$ cat src/rtl/qar_mem_arb_pkg.sv
// Shared definitions for the QAR-Core memory arbiter: FSM encoding,
// grant identifiers and the data value returned with a bus error.
package qar_mem_arb_pkg;

    typedef enum logic [1:0] {
        ST_IDLE = 2'd0,
        ST_BUS  = 2'd1,
        ST_RESP = 2'd2
    } state_t;

    localparam logic        GNT_I     = 1'b0;
    localparam logic        GNT_D     = 1'b1;
    localparam logic [31:0] ERR_RDATA = 32'h0;

    // Bits needed to hold max_val (at least one bit).
    function automatic int cnt_width(input int max_val);
        return (max_val < 2) ? 1 : $clog2(max_val + 1);
    endfunction

endpackage

$ cat src/rtl/qar_sat_counter.sv
// Saturating up-counter with synchronous clear (clear wins over increment).
module qar_sat_counter
#(
    parameter int WIDTH = 8
) (
    input  logic             clk,
    input  logic             rst,
    input  logic             inc,
    input  logic             clr,
    output logic [WIDTH-1:0] cnt
);

    // Count up on inc, hold at all-ones, return to zero on clr.
    always_ff @(posedge clk or posedge rst) begin
        if (rst) begin
            cnt <= '0;
        end else if (clr) begin
            cnt <= '0;
        end else if (inc && (cnt != {WIDTH{1'b1}})) begin
            cnt <= cnt + WIDTH'(1);
        end
    end

endmodule

$ cat src/rtl/qar_mem_arbiter.sv
// Two-port (fetch/data) arbiter in front of one single-port memory fabric.
// One transaction at a time: IDLE picks a winner, BUS holds the downstream
// request until m_ready or timeout, RESP pulses the winner's ready.
module qar_mem_arbiter
    import qar_mem_arb_pkg::*;
#(
    parameter int ADDR_WIDTH     = 32,
    parameter int DATA_WIDTH     = 32,
    parameter int STARVE_LIMIT   = 4,
    parameter int TIMEOUT_CYCLES = 64
) (
    input  logic                  clk,
    input  logic                  rst,
    input  logic                  i_valid,
    input  logic [ADDR_WIDTH-1:0] i_addr,
    output logic                  i_ready,
    output logic [DATA_WIDTH-1:0] i_rdata,
    output logic                  i_err,
    input  logic                  d_valid,
    input  logic                  d_we,
    input  logic [ADDR_WIDTH-1:0] d_addr,
    input  logic [DATA_WIDTH-1:0] d_wdata,
    output logic                  d_ready,
    output logic [DATA_WIDTH-1:0] d_rdata,
    output logic                  d_err,
    output logic                  m_valid,
    output logic                  m_we,
    output logic [ADDR_WIDTH-1:0] m_addr,
    output logic [DATA_WIDTH-1:0] m_wdata,
    input  logic                  m_ready,
    input  logic [DATA_WIDTH-1:0] m_rdata,
    output logic                  grant_d
);

    localparam int STARVE_W = 8;
    localparam int TMO_W    = cnt_width(TIMEOUT_CYCLES);

    state_t                state, state_nxt;
    logic [STARVE_W-1:0]   starve_cnt;
    logic [TMO_W-1:0]      tmo_cnt;
    logic                  req_any;
    logic                  pick_d;
    logic                  tmo_hit;
    logic                  starve_inc, starve_clr;
    logic                  tmo_inc, tmo_clr;
    logic [DATA_WIDTH-1:0] rsp_data;
    logic                  rsp_err;

    logic                  m_valid_nxt, m_we_nxt, grant_d_nxt;
    logic [ADDR_WIDTH-1:0] m_addr_nxt;
    logic [DATA_WIDTH-1:0] m_wdata_nxt;
    logic                  i_ready_nxt, i_err_nxt, d_ready_nxt, d_err_nxt;
    logic [DATA_WIDTH-1:0] i_rdata_nxt, d_rdata_nxt;

    assign req_any = i_valid | d_valid;

    // Winner selection: data is preferred unless fetch has waited too long.
    always_comb begin
        pick_d = GNT_I;
        if (d_valid && !i_valid) begin
            pick_d = GNT_D;
        end else if (d_valid && i_valid) begin
            pick_d = (starve_cnt >= STARVE_W'(STARVE_LIMIT)) ? GNT_I : GNT_D;
        end
    end

    // A disabled timeout (0 cycles) never fires.
    assign tmo_hit = (TIMEOUT_CYCLES != 0) &&
                     (tmo_cnt == TMO_W'(TIMEOUT_CYCLES - 1));

    // Starvation tracks consecutive data wins over a waiting fetch.
    assign starve_inc = (state == ST_IDLE) && i_valid && (pick_d == GNT_D);
    assign starve_clr = (state == ST_IDLE) && (!i_valid || (pick_d == GNT_I));
    assign tmo_inc    = (state == ST_BUS);
    assign tmo_clr    = (state != ST_BUS);

    qar_sat_counter #(.WIDTH(STARVE_W)) u_starve_cnt (
        .clk (clk),
        .rst (rst),
        .inc (starve_inc),
        .clr (starve_clr),
        .cnt (starve_cnt)
    );

    qar_sat_counter #(.WIDTH(TMO_W)) u_tmo_cnt (
        .clk (clk),
        .rst (rst),
        .inc (tmo_inc),
        .clr (tmo_clr),
        .cnt (tmo_cnt)
    );

    // State register.
    always_ff @(posedge clk or posedge rst) begin
        if (rst) begin
            state <= ST_IDLE;
        end else begin
            state <= state_nxt;
        end
    end

    // Next-state logic; m_ready in the expiry cycle also ends BUS.
    always_comb begin
        state_nxt = state;
        case (state)
            ST_IDLE: if (req_any) state_nxt = ST_BUS;
            ST_BUS:  if (m_ready || tmo_hit) state_nxt = ST_RESP;
            ST_RESP: state_nxt = ST_IDLE;
            default: state_nxt = ST_IDLE;
        endcase
    end

    // Response payload: read data on success, zero for writes and errors.
    assign rsp_err  = !m_ready;
    assign rsp_data = (m_ready && !m_we) ? m_rdata : DATA_WIDTH'(ERR_RDATA);

    // Next values of every registered output.
    always_comb begin
        m_valid_nxt = (state_nxt == ST_BUS);
        m_we_nxt    = m_we;
        m_addr_nxt  = m_addr;
        m_wdata_nxt = m_wdata;
        grant_d_nxt = grant_d;
        i_ready_nxt = 1'b0;
        i_rdata_nxt = '0;
        i_err_nxt   = 1'b0;
        d_ready_nxt = 1'b0;
        d_rdata_nxt = '0;
        d_err_nxt   = 1'b0;
        case (state)
            ST_IDLE: begin
                if (req_any) begin
                    grant_d_nxt = pick_d;
                    if (pick_d == GNT_D) begin
                        m_we_nxt    = d_we;
                        m_addr_nxt  = d_addr;
                        m_wdata_nxt = d_wdata;
                    end else begin
                        m_we_nxt    = 1'b0;
                        m_addr_nxt  = i_addr;
                        m_wdata_nxt = '0;
                    end
                end
            end
            ST_BUS: begin
                if (state_nxt == ST_RESP) begin
                    if (grant_d == GNT_D) begin
                        d_ready_nxt = 1'b1;
                        d_rdata_nxt = rsp_data;
                        d_err_nxt   = rsp_err;
                    end else begin
                        i_ready_nxt = 1'b1;
                        i_rdata_nxt = rsp_data;
                        i_err_nxt   = rsp_err;
                    end
                end
            end
            default: ;
        endcase
    end

    // Output registers; reset clears them immediately, abandoning any access.
    always_ff @(posedge clk or posedge rst) begin
        if (rst) begin
            m_valid <= 1'b0;
            m_we    <= 1'b0;
            m_addr  <= '0;
            m_wdata <= '0;
            grant_d <= 1'b0;
            i_ready <= 1'b0;
            i_rdata <= '0;
            i_err   <= 1'b0;
            d_ready <= 1'b0;
            d_rdata <= '0;
            d_err   <= 1'b0;
        end else begin
            m_valid <= m_valid_nxt;
            m_we    <= m_we_nxt;
            m_addr  <= m_addr_nxt;
            m_wdata <= m_wdata_nxt;
            grant_d <= grant_d_nxt;
            i_ready <= i_ready_nxt;
            i_rdata <= i_rdata_nxt;
            i_err   <= i_err_nxt;
            d_ready <= d_ready_nxt;
            d_rdata <= d_rdata_nxt;
            d_err   <= d_err_nxt;
        end
    end

endmodule

$ cat config.mk
export PLATFORM = ihp-sg13g2
export DESIGN_NAME = qar_mem_arbiter
export DESIGN_NICKNAME = d
export VERILOG_FILES = /design/src/rtl/qar_mem_arb_pkg.sv /design/src/rtl/qar_sat_counter.sv /design/src/rtl/qar_mem_arbiter.sv
export SDC_FILE = /design/constraint.sdc
export NUM_CORES = 1
export LEC_CHECK = 0
export ABC_AREA = 1
export ABC_CLOCK_PERIOD_IN_PS = 6200
export BUFFER_PORTS_ARGS = -buffer_cell sg13g2_buf_2
export CORE_MARGIN = 25
export CORE_UTILIZATION = 35
export DETAILED_ROUTE_END_ITERATION = 8
export PLACE_DENSITY = 0.7
export SETUP_SLACK_MARGIN = 0.5
export SLEW_MARGIN = 10
export SYNTH_ARGS = -nofsm -noshare
export SYNTH_HDL_FRONTEND = slang
export SYNTH_HIERARCHICAL = 1
export SYNTH_SLANG_ARGS = --single-unit
$ cat constraint.sdc
create_clock -name clk -period 6.2 [get_ports clk]
set_input_delay 0.62 -clock clk [delete_from_list [all_inputs] [get_ports clk]]
set_output_delay 0.62 -clock clk [all_outputs]
set_load 0.1 [all_outputs]
==> results of run 1 <==
worst max-delay path: cells and delay by family:
family	cells	cell delay, ns
simple gates	1	0.08
buf+inv	6	0.95
compound gates	2	0.34
logic make-up after synthesis:
family | count (synthesis) | synth area share (%)
compound gates | 40 | 3.033
xor+xnor | 1 | 0.1213
buf+inv | 164 | 9.190
flops | 151 | 61.83
simple gates | 390 | 25.83
per-stage QoR:
| stage | std cells | setup slack, ns | hold slack (ns) |
|---|---|---|---|
| floorplan | 746 | 3.050 | 0.2719 |
| global placement | 1046 | 4.114 | 0.2761 |
| detailed placement | 1046 | 4.058 | 0.2803 |
| CTS | 1104 | 4.432 | 0.2883 |
| global route | 1104 | 4.278 | 0.3010 |
| finish | 1104 | 4.434 | 0.2841 |
placed cells by master, fill, tap and decap left out, drive strengths merged:
master    n
a21oi     4
nor2     84
nor3     10
nand4     6
o21ai    36
nand2b    4
dfrbpq  151
buf     386
and2      1
nand2   201
inv     136
xor2      1
nand3    80
nor2b     4
Yosys cell counts:
cell type	n	share of area, %
o21ai_1	36	2.7
dfrbpq_1	151	62
xor2_1	1	0.12
nor2b_1	4	0.30
a21oi_1	4	0.30
nand3_1	80	6.1
inv_1	124	5.6
buf_8	3	0.59
nand2b_1	4	0.30
nor2_1	81	4.9
nor2_2	3	0.27
nor3_2	2	0.27
buf_1	14	0.85
buf_2	11	0.83
nand2_1	192	12
nand2_2	9	0.82
and2_1	1	0.076
buf_4	9	1.1
inv_2	3	0.18
nand4_1	6	0.55
nor3_1	8	0.61
layout make-up:
class | count | area, um2
clock inverter | 9 | 48.99
timing repair buffer | 337 | 2932
multi-input combinational | 431 | 3467
sequential | 151 | 7397
fill | 1977 | 17400
clock buffer | 49 | 1504
inverter | 127 | 696.7
power breakdown:
| part | internal [mW] | total [mW] | switching [mW] |
|---|---|---|---|
| Clock | 0.768 | 1.10 | 0.332 |
| Combinational | 0.268 | 1.44 | 1.17 |
| Sequential | 1.67 | 1.75 | 0.0819 |
routing by layer:
metal   vias up  part of all wire [%]
Metal1     3098                     -
Metal2     2579                    48
Metal3       47                    52
Metal4        0                  0.71
Metal5        -                     0
path summary, 6_finish.rpt:
kind / startpoint / end
max: i_valid / m_wdata[11]$_DFFE_PP0P_
min: m_wdata[2]$_DFFE_PP0P_ / m_wdata[2]$_DFFE_PP0P_
max reg2reg: m_valid$_DFF_PP0_ / i_rdata[25]$_DFF_PP0_
min reg2reg: m_wdata[2]$_DFFE_PP0P_ / m_wdata[2]$_DFFE_PP0P_
max in group asynchronous: rst / m_addr[31]$_DFFE_PP0P_
min in group asynchronous: rst / u_tmo_cnt/cnt[4]$_DFFE_PP0P_
flip-flops by register name, indices dropped and copies added, names as in the netlist:
name	flops
state	1
u_starve_cnt/cnt	8
m_addr	32
d_ready	1
m_we	1
m_valid	1
m_wdata	32
i_rdata	32
d_err	1
i_err	1
i_ready	1
grant_d	1
d_rdata	32
u_tmo_cnt/cnt	7
==> summary.md, run 1 <==
| Metric | Value |
|---|---|
| Status | finished with violations |
| Failing checks | max-fanout violations |
| Well Taps | 0 |
| Total of max-cap violations | 0 |
| Clk buf depth | 3 |
| Metal2 Routed Length | 14770 um |
| Root Driver | buf_8 |
| Critical Path AT | 2.00 ns |
| Total power | 4.296 mW |
| Routed wire per std cell | 28.03 um |
| Crit path capture type | flop |
| Die H | 234.9 um |
| Most used cell, CP | buf_1 |
| Post-Layout Inst Area | 16050 um2 |
| Leak Pwr | 1187 nW |
| # DRC | 0 |
| Fraction of layout cells with a size suffix above 1 | 30.25% |
| Maximum vdd drop | 6.791 mV |
| Synthesized area | 11960 um2 |
| Startpoint types | input pin |
| Setup TNS Final | 0 ns |
| CTS H-tree lvls | 5 |
| First-pass GRT wire length | approximately 45000 um |
| WHS Path Cells | 2 |
| CTS clk-pin slew, worst paths | 0.03 ns |
| RSZ-0062 raised after global routing | false |
| Clk sink count | between 150 and 200 |
| Crit-path max FO | 8 |
| CTS resizes | 0 |
| Hpwl dp | ~26000 um |
| Grt ovf | 0 |
| Clock Latency Late Sink | ~0.37 ns |
| Area Overhead vs Synth | 34.12% |
| Metal3 wire len | 15960 um |
| Routed length on Metal4 | 220 um |
| Die width | 234.9 um |
| Initial DRT Pass Iterations | 4 |
| Total I/O pin count | 269 |
| Slowest CP cell | o21ai_1 |
| GP Congestion | about 0.6 |
| Post-CTS Hold Buffers | 0 |
| Worst-Margin Slew | 0.3580 ns |
| Slew Limit Fails | 0 |
| Worst Hold Class | reg2reg |
| Yosys reg bits | 151 |
| Rows | 48 |
| Initial antenna violation count | 0 |
| Slew headroom | 85.72% |
| DR vias/cell | 5.185 |
| Period minus WS final | ~1.8 ns |
| R2R setup slack | 4.48 ns |
| Vias | 5724 |
| YS warnings | 5 |
| Largest net degree at the start of global routing | 17 |
| Antenna-violating nets left | 0 |
| Top Usage Layer GRT | Metal2 |
| Number of diodes | 0 |
| PD cells | 267.7 nW/um2 |
| Distinct cells, synth | 21 |
| Sequential fraction of the synthesis area | just over 60% |
| Mapped Nets | 880 |
| GRT Metal3 Usage | between 10% and 20% |
| Placed inst area | 14490 um2 |
| Routed Wire Length | 30950 um |
| Final setup vio count | 0 |
| Vias in the first global route | 6069 |
| Metal4 usage | 0% |
| Final #Nets | ~1200 |
| Port-buffer cells | approximately 270 |
| Worst-path cell chain | buf_2, o21ai_1, buf_1, buf_1, buf_1, buf_1, buf_1, nand2_1, o21ai_1 |
| Max-fanout violation count | 1 |
| Initial Util | between 30% and 40% |
| CTS buffer count | between 40 and 50 |
| GRT Overall Usage | 7.347% |
| CP Class | in2reg |
| Crit-path max cell delay | roughly 0.28 ns |
| CTS tree | done |
| Worst reg2reg path depth | 7 |
| Core box area | between 30000 and 40000 um2 |
| Final Hold Vio Count | 0 |
| Syn Area/Cell | 16.04 um2 |
| Die Area | roughly 55000 um2 |
| Required time worst endpoint | roughly 6.4 ns |
| Post-CTS Setup Inserts | 0 |
| Final clock skew | 0.01630 ns |
| Synth Instances | 746 |
| Maximum clock frequency | 566.2 MHz |
| Final Util | 47.98% |
| Metal2 Use GR | 16.26% |
| Fin crit share | ~28% |
| DRT iter0 DRCs | between 200 and 250 |
(Power assumes the default switching activity.)
==> inputs of run 2 (changes only) <==
ABC_CLOCK_PERIOD_IN_PS = 1830   (was 6200)
clock period = 1.83 ns   (was 6.2 ns; I/O delays follow)
==> run 2 against run 1 <==
The run still ends with max-fanout violations unresolved. Register-to-register slack got worse by 3.9 ns. Power increased to 3.4 times the previous value. Critical path depth decreased by 1. Hold slack got worse by 0.26 ns. Highest routed layer unchanged.
==> summary.md, run 2 (synthesized netlist as in run 1, its figures left out) <==
| Metric | Value |
|---|---|
| Vias | 6237 |
| Clk buf depth | 3 |
| DRT iter0 DRCs | 255 |
| Initial antenna violation count | 0 |
| WHS Path Cells | 3 |
| RSZ-0062 raised after global routing | true |
| Final #Nets | 1317 |
| Setup TNS Final | 0 ns |
| Final setup vio count | 0 |
| CTS clk-pin slew, worst paths | approximately 0.030 ns |
| CTS H-tree lvls | 5 |
| Worst hold endpoint | m_wdata[30]$_DFFE_PP0P_ |
| Die H | 234.9 um |
| Number of diodes | 0 |
| Startpoint types | flop |
| CTS tree | done |
| Leak Pwr | 1135 nW |
| PD cells | 850.8 nW/um2 |
| Hpwl dp | 25620 um |
| CTS buffer count | 49 |
| Fill cell count | 1897 |
| Period minus WS final | 1.234 ns |
| Rows | 48 |
| Final Util | 51.78% |
| Grt ovf | 0 |
| Critical path's top delay family | simple AND/OR/NAND/NOR gates |
| Maximum clock frequency | 810.1 MHz |
| Die Area | approximately 55000 um2 |
| Vias in the first global route | 6539 |
| Worst r2r src | u_tmo_cnt/cnt[0]$_DFFE_PP0P_ |
| Worst reg2reg path depth | 8 |
| Well Taps | 0 |
| Port-buffer cells | 268 |
| Final Hold Vio Count | 0 |
| Worst hold path startpoint | d_wdata[30] |
| Commonest non-fill, non-tap cell in the layout | buf_2 |
| Clk sink count | 151 |
| Worst-Margin Slew | ~0.29 ns |
| # DRC | 0 |
| CP Class | reg2reg |
| R2R setup slack | between 0.5 and 0.6 ns |
| GRT Overall Usage | 7.782% |
| Worst Hold Slack | 0.02134 ns |
| Seq pwr share | between 40 and 50% |
| Initial Util | 35.77% |
| Slowest CP cell | dfrbpq_1 |
| Slew headroom | 88.58% |
| Area Overhead vs Synth | 44.74% |
| First-pass GRT wire length | 47970 um |
| Crit path capture type | flop |
| Core box area | ~33000 um2 |
| Slew Limit Fails | 0 |
| Combinational share of power | 34.3% |
| Routed length on Metal4 | roughly 830 um |
| Internal power | 9.305 mW |
| Final clock skew | between 0.003 and 0.004 ns |
| Metal2 Routed Length | between 15000 and 20000 um |
| Die width | 234.9 um |
| Clock share of power | 25.4% |
| Routed wire per std cell | between 20 and 30 um |
| Switch share | 36.83% |
| Clock Latency Late Sink | around 0.36 ns |
| Worst-path cell chain | nand2_1, nor3_1, nand2b_1, nand2_2, nand3_1, buf_1, buf_1, nor2_1 |
| Commonest non-fill, non-tap cells in the layout | buf_2, nand2_1, dfrbpq_1 |
| Root Driver | buf_8 |
| Fin crit share | about 67% |
| Critical Path AT | approximately 1.5 ns |
| GP Congestion | slightly above 0.6 |
| RR Endpoint | d_rdata[25]$_DFF_PP0_ |
| Initial DRT Pass Iterations | 4 |
| Maximum vdd drop | 12.11 mV |
| Status | finished with violations |
| Failing checks | max-fanout violations |
| Routed Wire Length | between 30000 and 40000 um |
| Required time worst endpoint | between 2 and 2.5 ns |
| Metal3 wire len | roughly 16000 um |
| Most used cell, CP | buf_1 |
| Max-fanout violation count | 1 |
| Antenna-violating nets left | 0 |
| Total I/O pin count | 269 |
| Crit-path max FO | 8 |
| Top Metal Used | Metal4 |
| Total of max-cap violations | 0 |
| Fraction of layout cells with a size suffix above 1 | 29.64% |
| P_sw | 5.426 mW |
| Placed instance count | ~1100 |
| Finished Layout Cells | 1191 |
| Largest net degree at the start of global routing | 17 |
| Crit-path max cell delay | between 0.2 and 0.25 ns |
| Worst Hold Class | in2reg |
| DR vias/cell | approximately 5.2 |
| CP bufs+invs | 2 |
## run 2: changes by cell type in the layout (fill, tap and decap cells not counted)
cell / delta
buf_1: +9
inv_4: +1
buf_4: +1
nand2_2: +2
dfrbpq_1: -1
nand2_1: -2
dlygate4sd3_1: +65
nor2_2: +1
buf_2: +12
dfrbpq_2: +1
nor2_1: -1
inv_1: -2
inv_2: +1
## run 2: worst max path at each step
stage,cells past startpoint,from,to
4_1_cts,7,state[1]$_DFF_PP0_,d_rdata[25]$_DFF_PP0_
2_1_floorplan,6,m_valid$_DFF_PP0_,d_rdata[11]$_DFF_PP0_
6_report,8,u_tmo_cnt/cnt[0]$_DFFE_PP0P_,d_rdata[25]$_DFF_PP0_
5_1_grt,8,u_tmo_cnt/cnt[0]$_DFFE_PP0P_,d_rdata[25]$_DFF_PP0_
3_3_place_gp,6,state[1]$_DFF_PP0_,i_rdata[23]$_DFF_PP0_
3_5_place_dp,6,state[1]$_DFF_PP0_,i_rdata[8]$_DFF_PP0_
## run 2: power by group through the flow
stage | Combinational (mW) | Clock (mW) | Sequential [mW]
3_5_place_dp | 4.94 | 0 | 5.97
3_3_place_gp | 4.92 | 0 | 5.95
6_report | 5.05 | 3.74 | 5.94
4_1_cts | 5.05 | 3.80 | 5.94
5_1_grt | 5.32 | 3.97 | 6.01
2_1_floorplan | 1.01 | 0 | 8.66
## run 2: layout make-up
cell class	count	area (um2)	share of cell area, %
inverters	127	704.0	4.065
flip-flops and latches	151	7399	42.73
clock inverters	9	48.99	0.2829
multi-input cells	431	3478	20.09
repair buffers	423	4175	24.11
clock buffers	50	1511	8.728
## run 2: worst min-delay path: cells and delay by family
family                 cells  cell delay [ns]
AO/OA/AOI/OAI              1             0.06
buffers and inverters      2             0.10
## run 2: per-stage QoR
stage | setup slack, ns | instance area [um2] | power, mW
2_1_floorplan | 0.6270 | 11970 | 9.680
3_3_place_gp | 0.4917 | 14580 | 10.87
3_5_place_dp | 0.4117 | 14580 | 10.91
4_1_cts | 0.5168 | 17240 | 14.78
5_1_grt | 0.4804 | 17320 | 15.29
6_report | 0.5956 | 17320 | 14.73
## run 2: repair_timing
item / CTS / global route
gates resized for setup: 0 / 13
pin swaps: 2 / 1
endpoints found under the setup margin: 35 / 93
hold buffers: 65 / 0
hold endpoints to repair: 98 / 0
setup buffers: 4 / 7
## run 2: routing by layer
layer,GRT usage (%),vias to the layer above
Metal2,17.43,2837
Metal1,-,3276
Metal4,0.1823,0
Metal3,13.85,124
Metal5,0,-
==> inputs of run 3 (changes only) <==
ABC_AREA = 0   (was 1)
ABC_CLOCK_PERIOD_IN_PS = 1000   (was 1830)
PLACE_DENSITY = 0.74   (was 0.7)
clock period = 1 ns   (was 1.83 ns; I/O delays follow)
==> run 3 against run 2 <==
The run ends with max-fanout violations, negative setup slack unresolved. Fmax is 16% lower. Power is 140% higher. Wire length is 54% higher. Register-to-register slack worse by 1.1 ns. Hold slack better by 0.052 ns. Setup slack worse by 1.1 ns. Sequential cell count stayed put. Via count is 24% higher. First-iteration DRC count grew to 3.3 times the previous value. Critical path type unchanged. Critical endpoint is now u_starve_cnt/cnt[4]$_DFFE_PP0P_. Largest cell class is now non-clock buffers.
==> summary.md, run 3 <==
| Metric | Value |
|---|---|
| Distinct cells, synth | 29 |
| Die H | between 200 and 250 um |
| Core box area | roughly 31000 um2 |
| GP Congestion | 0.5840 |
| Total of max-cap violations | 0 |
| Vias | 7724 |
| Clk sink count | 151 |
| Antenna-violating nets left | 0 |
| Routed wire per std cell | between 40 and 50 um |
| Largest net degree at the start of global routing | 17 |
| Maximum vdd drop | 20.96 mV |
| Footprint of the multi-input gates | approximately 3300 um2 |
| Leak Pwr | between 800 and 900 nW |
| Critical Path AT | about 1.7 ns |
| Commonest non-fill, non-tap cell in the layout | buf_2 |
| Initial antenna violation count | 0 |
| Die width | 228.1 um |
| DRT iter0 DRCs | 832 |
| FF+latch area | 7651 um2 |
| # DRC | 0 |
| Final Util | 79.24% |
| Metal2 Routed Length | 27420 um |
| DR vias/cell | 6.524 |
| Grt ovf | 0 |
| Max-fanout violation count | 1 |
| Top Metal Used | Metal5 |
| Fraction of layout cells with a size suffix above 1 | 47.38% |
| PD cells | approximately 1400 nW/um2 |
| Startpoint types | flop |
| Rows | 46 |
| RSZ-0062 raised after global routing | true |
| Clk buf depth | 3 |
| Final worst slack | -0.4677 ns |
| Fin crit share | 146.8% |
| Synth Instances | between 500 and 600 |
| Maximum clock frequency | 681.3 MHz |
| Commonest cells post-synth | dfrbpq_1, nand2_1, nand3_1 |
| Die Area | about 52000 um2 |
| Vias in the first global route | between 7000 and 8000 |
| Syn Area/Cell | 19.17 um2 |
| Routed length on Metal4 | roughly 6500 um |
| Root Driver | buf_8 |
| Placed inst area | around 15000 um2 |
| Final clock skew | about 0.013 ns |
| Failing checks | max-fanout violations, negative setup slack |
| Sequential fraction of the synthesis area | 66.63% |
| Hpwl dp | about 25000 um |
| Worst-Margin Slew | 0.2843 ns |
| YS warnings | 5 |
| Slew Limit Fails | 0 |
| Main synth FF type | dfrbpq_1 |
| Synthesized area | 11100 um2 |
| Crit path capture type | flop |
| Status | finished with violations |
| Fill cell count | 864 |
| CTS H-tree lvls | 5 |
| CTS buffer count | 49 |
| Routed Wire Length | ~51000 um |
| Period minus WS final | 1.468 ns |
| Most frequent cell after synthesis | dfrbpq_1 |
| Port-buffer cells | 268 |
| Mapped Nets | slightly above 700 |
| Ranking of synthesized cells by area | dfrbpq_1, nand3_1, and2_1 |
| Initial DRT Pass Iterations | 5 |
| Slew headroom | 88.66% |
| Area Overhead vs Synth | 120.4% |
| CTS tree | done |
| R2R setup slack | -0.47 ns |
| Metal3 wire len | 17240 um |
| Post-synth top area share | 66.63% |
| Post-Layout Inst Area | 24470 um2 |
| GRT Overall Usage | 10.84% |
| Commonest non-fill, non-tap cells in the layout | buf_2, buf_16, dfrbpq_2 |
| Final Hold Vio Count | 0 |
| Largest area contributor in the netlist | dfrbpq_1 |
| Total power | between 30 and 40 mW |
| Required time worst endpoint | 1.22 ns |
| Initial Util | a little over a third |
| Number of diodes | 0 |
| Worst Hold Class | in2reg |
| CTS clk-pin slew, worst paths | 0.03 ns |
| Yosys reg bits | between 150 and 200 |
| Crit-path max FO | 4 |
| Clock Latency Late Sink | 0.38 ns |
| Well Taps | 0 |
| Final setup vio count | 117 |
| Total I/O pin count | ~270 |
| Final #Nets | 1309 |
| CP Class | reg2reg |
| First-pass GRT wire length | ~60000 um |
==> run 3: worst paths after layout <==
path / from / end / cells after the start
worst max-delay path: u_starve_cnt/cnt[3]$_DFFE_PP0P_ / u_starve_cnt/cnt[4]$_DFFE_PP0P_ / 7
worst min-delay path: m_ready / i_err$_DFF_PP0_ / 5
worst max register to register: u_starve_cnt/cnt[3]$_DFFE_PP0P_ / u_starve_cnt/cnt[4]$_DFFE_PP0P_ / 7
worst min register to register: m_wdata[7]$_DFFE_PP0P_ / m_wdata[7]$_DFFE_PP0P_ / 2
max in group asynchronous: rst / m_addr[3]$_DFFE_PP0P_ / 4
min in group asynchronous: rst / m_wdata[0]$_DFFE_PP0P_ / 3
==> run 3: cell type report <==
type,instances,share of cell area (%)
multi-input combinational,341,13.43
inverter,49,1.261
clock buffer,51,6.206
timing repair buffer,583,47.63
clock inverter,9,0.2002
sequential,151,31.27
==> run 3: routing by layer <==
metal,GRT usage (%),up-vias
Metal5,0,-
Metal2,30.50,3830
Metal3,13.22,621
Metal4,1.784,7
Metal1,-,3266
==> run 3: cell families (layout without fill, tap and decap cells) <==
logic type      count (synthesis)  in the layout  share of synthesized area, %
compound gates                 54             54                         4.478
xor+xnor                        1              1                        0.1307
simple gates                  285            285                         23.39
mux                             1              1                        0.1634
buf+inv                        87            692                         5.213
flops                         151            151                         66.63
==> run 3: through the flow <==
stage	worst slack [ns]	instances	hold slack [ns]	setup TNS (ns)
6_report	-0.4677	1184	0.07383	-27.09
5_1_grt	-0.5498	1184	0.06317	-34.44
4_1_cts	-0.2997	1150	0.01994	-16.27
3_3_place_gp	-0.2961	918	0.2561	-11.90
2_1_floorplan	-0.4580	579	0.1865	-18.97
3_5_place_dp	-0.3584	918	0.2584	-13.44
==> run 3: power by group <==
part / switching (mW) / internal (mW) / total (mW)
Sequential: 1.43 / 10.6 / 12.1
Combinational: 8.21 / 7.64 / 15.8
Clock: 2.37 / 4.80 / 7.17
Total: 12.0 / 23.1 / 35.1
==> run 3: worst max-delay path, cell delays in order, from the launching register on <==
cell and delay [ns]:
dfrbpq_1 0.18, or4_1 0.22, or3_1 0.16, nor4_2 0.19, and4_2 0.25, buf_2 0.10
a21oi_1 0.07, nor3_1 0.15
==> run 3: what timing repair did <==
action                                  4_1_cts  5_1_grt
hold endpoints to repair                    129        0
setup buffers                                43       34
hold buffers                                129        0
pin swaps                                    53       15
endpoints found under the setup margin      286      286
gates cloned                                  0        0
gates resized for setup                     371      122
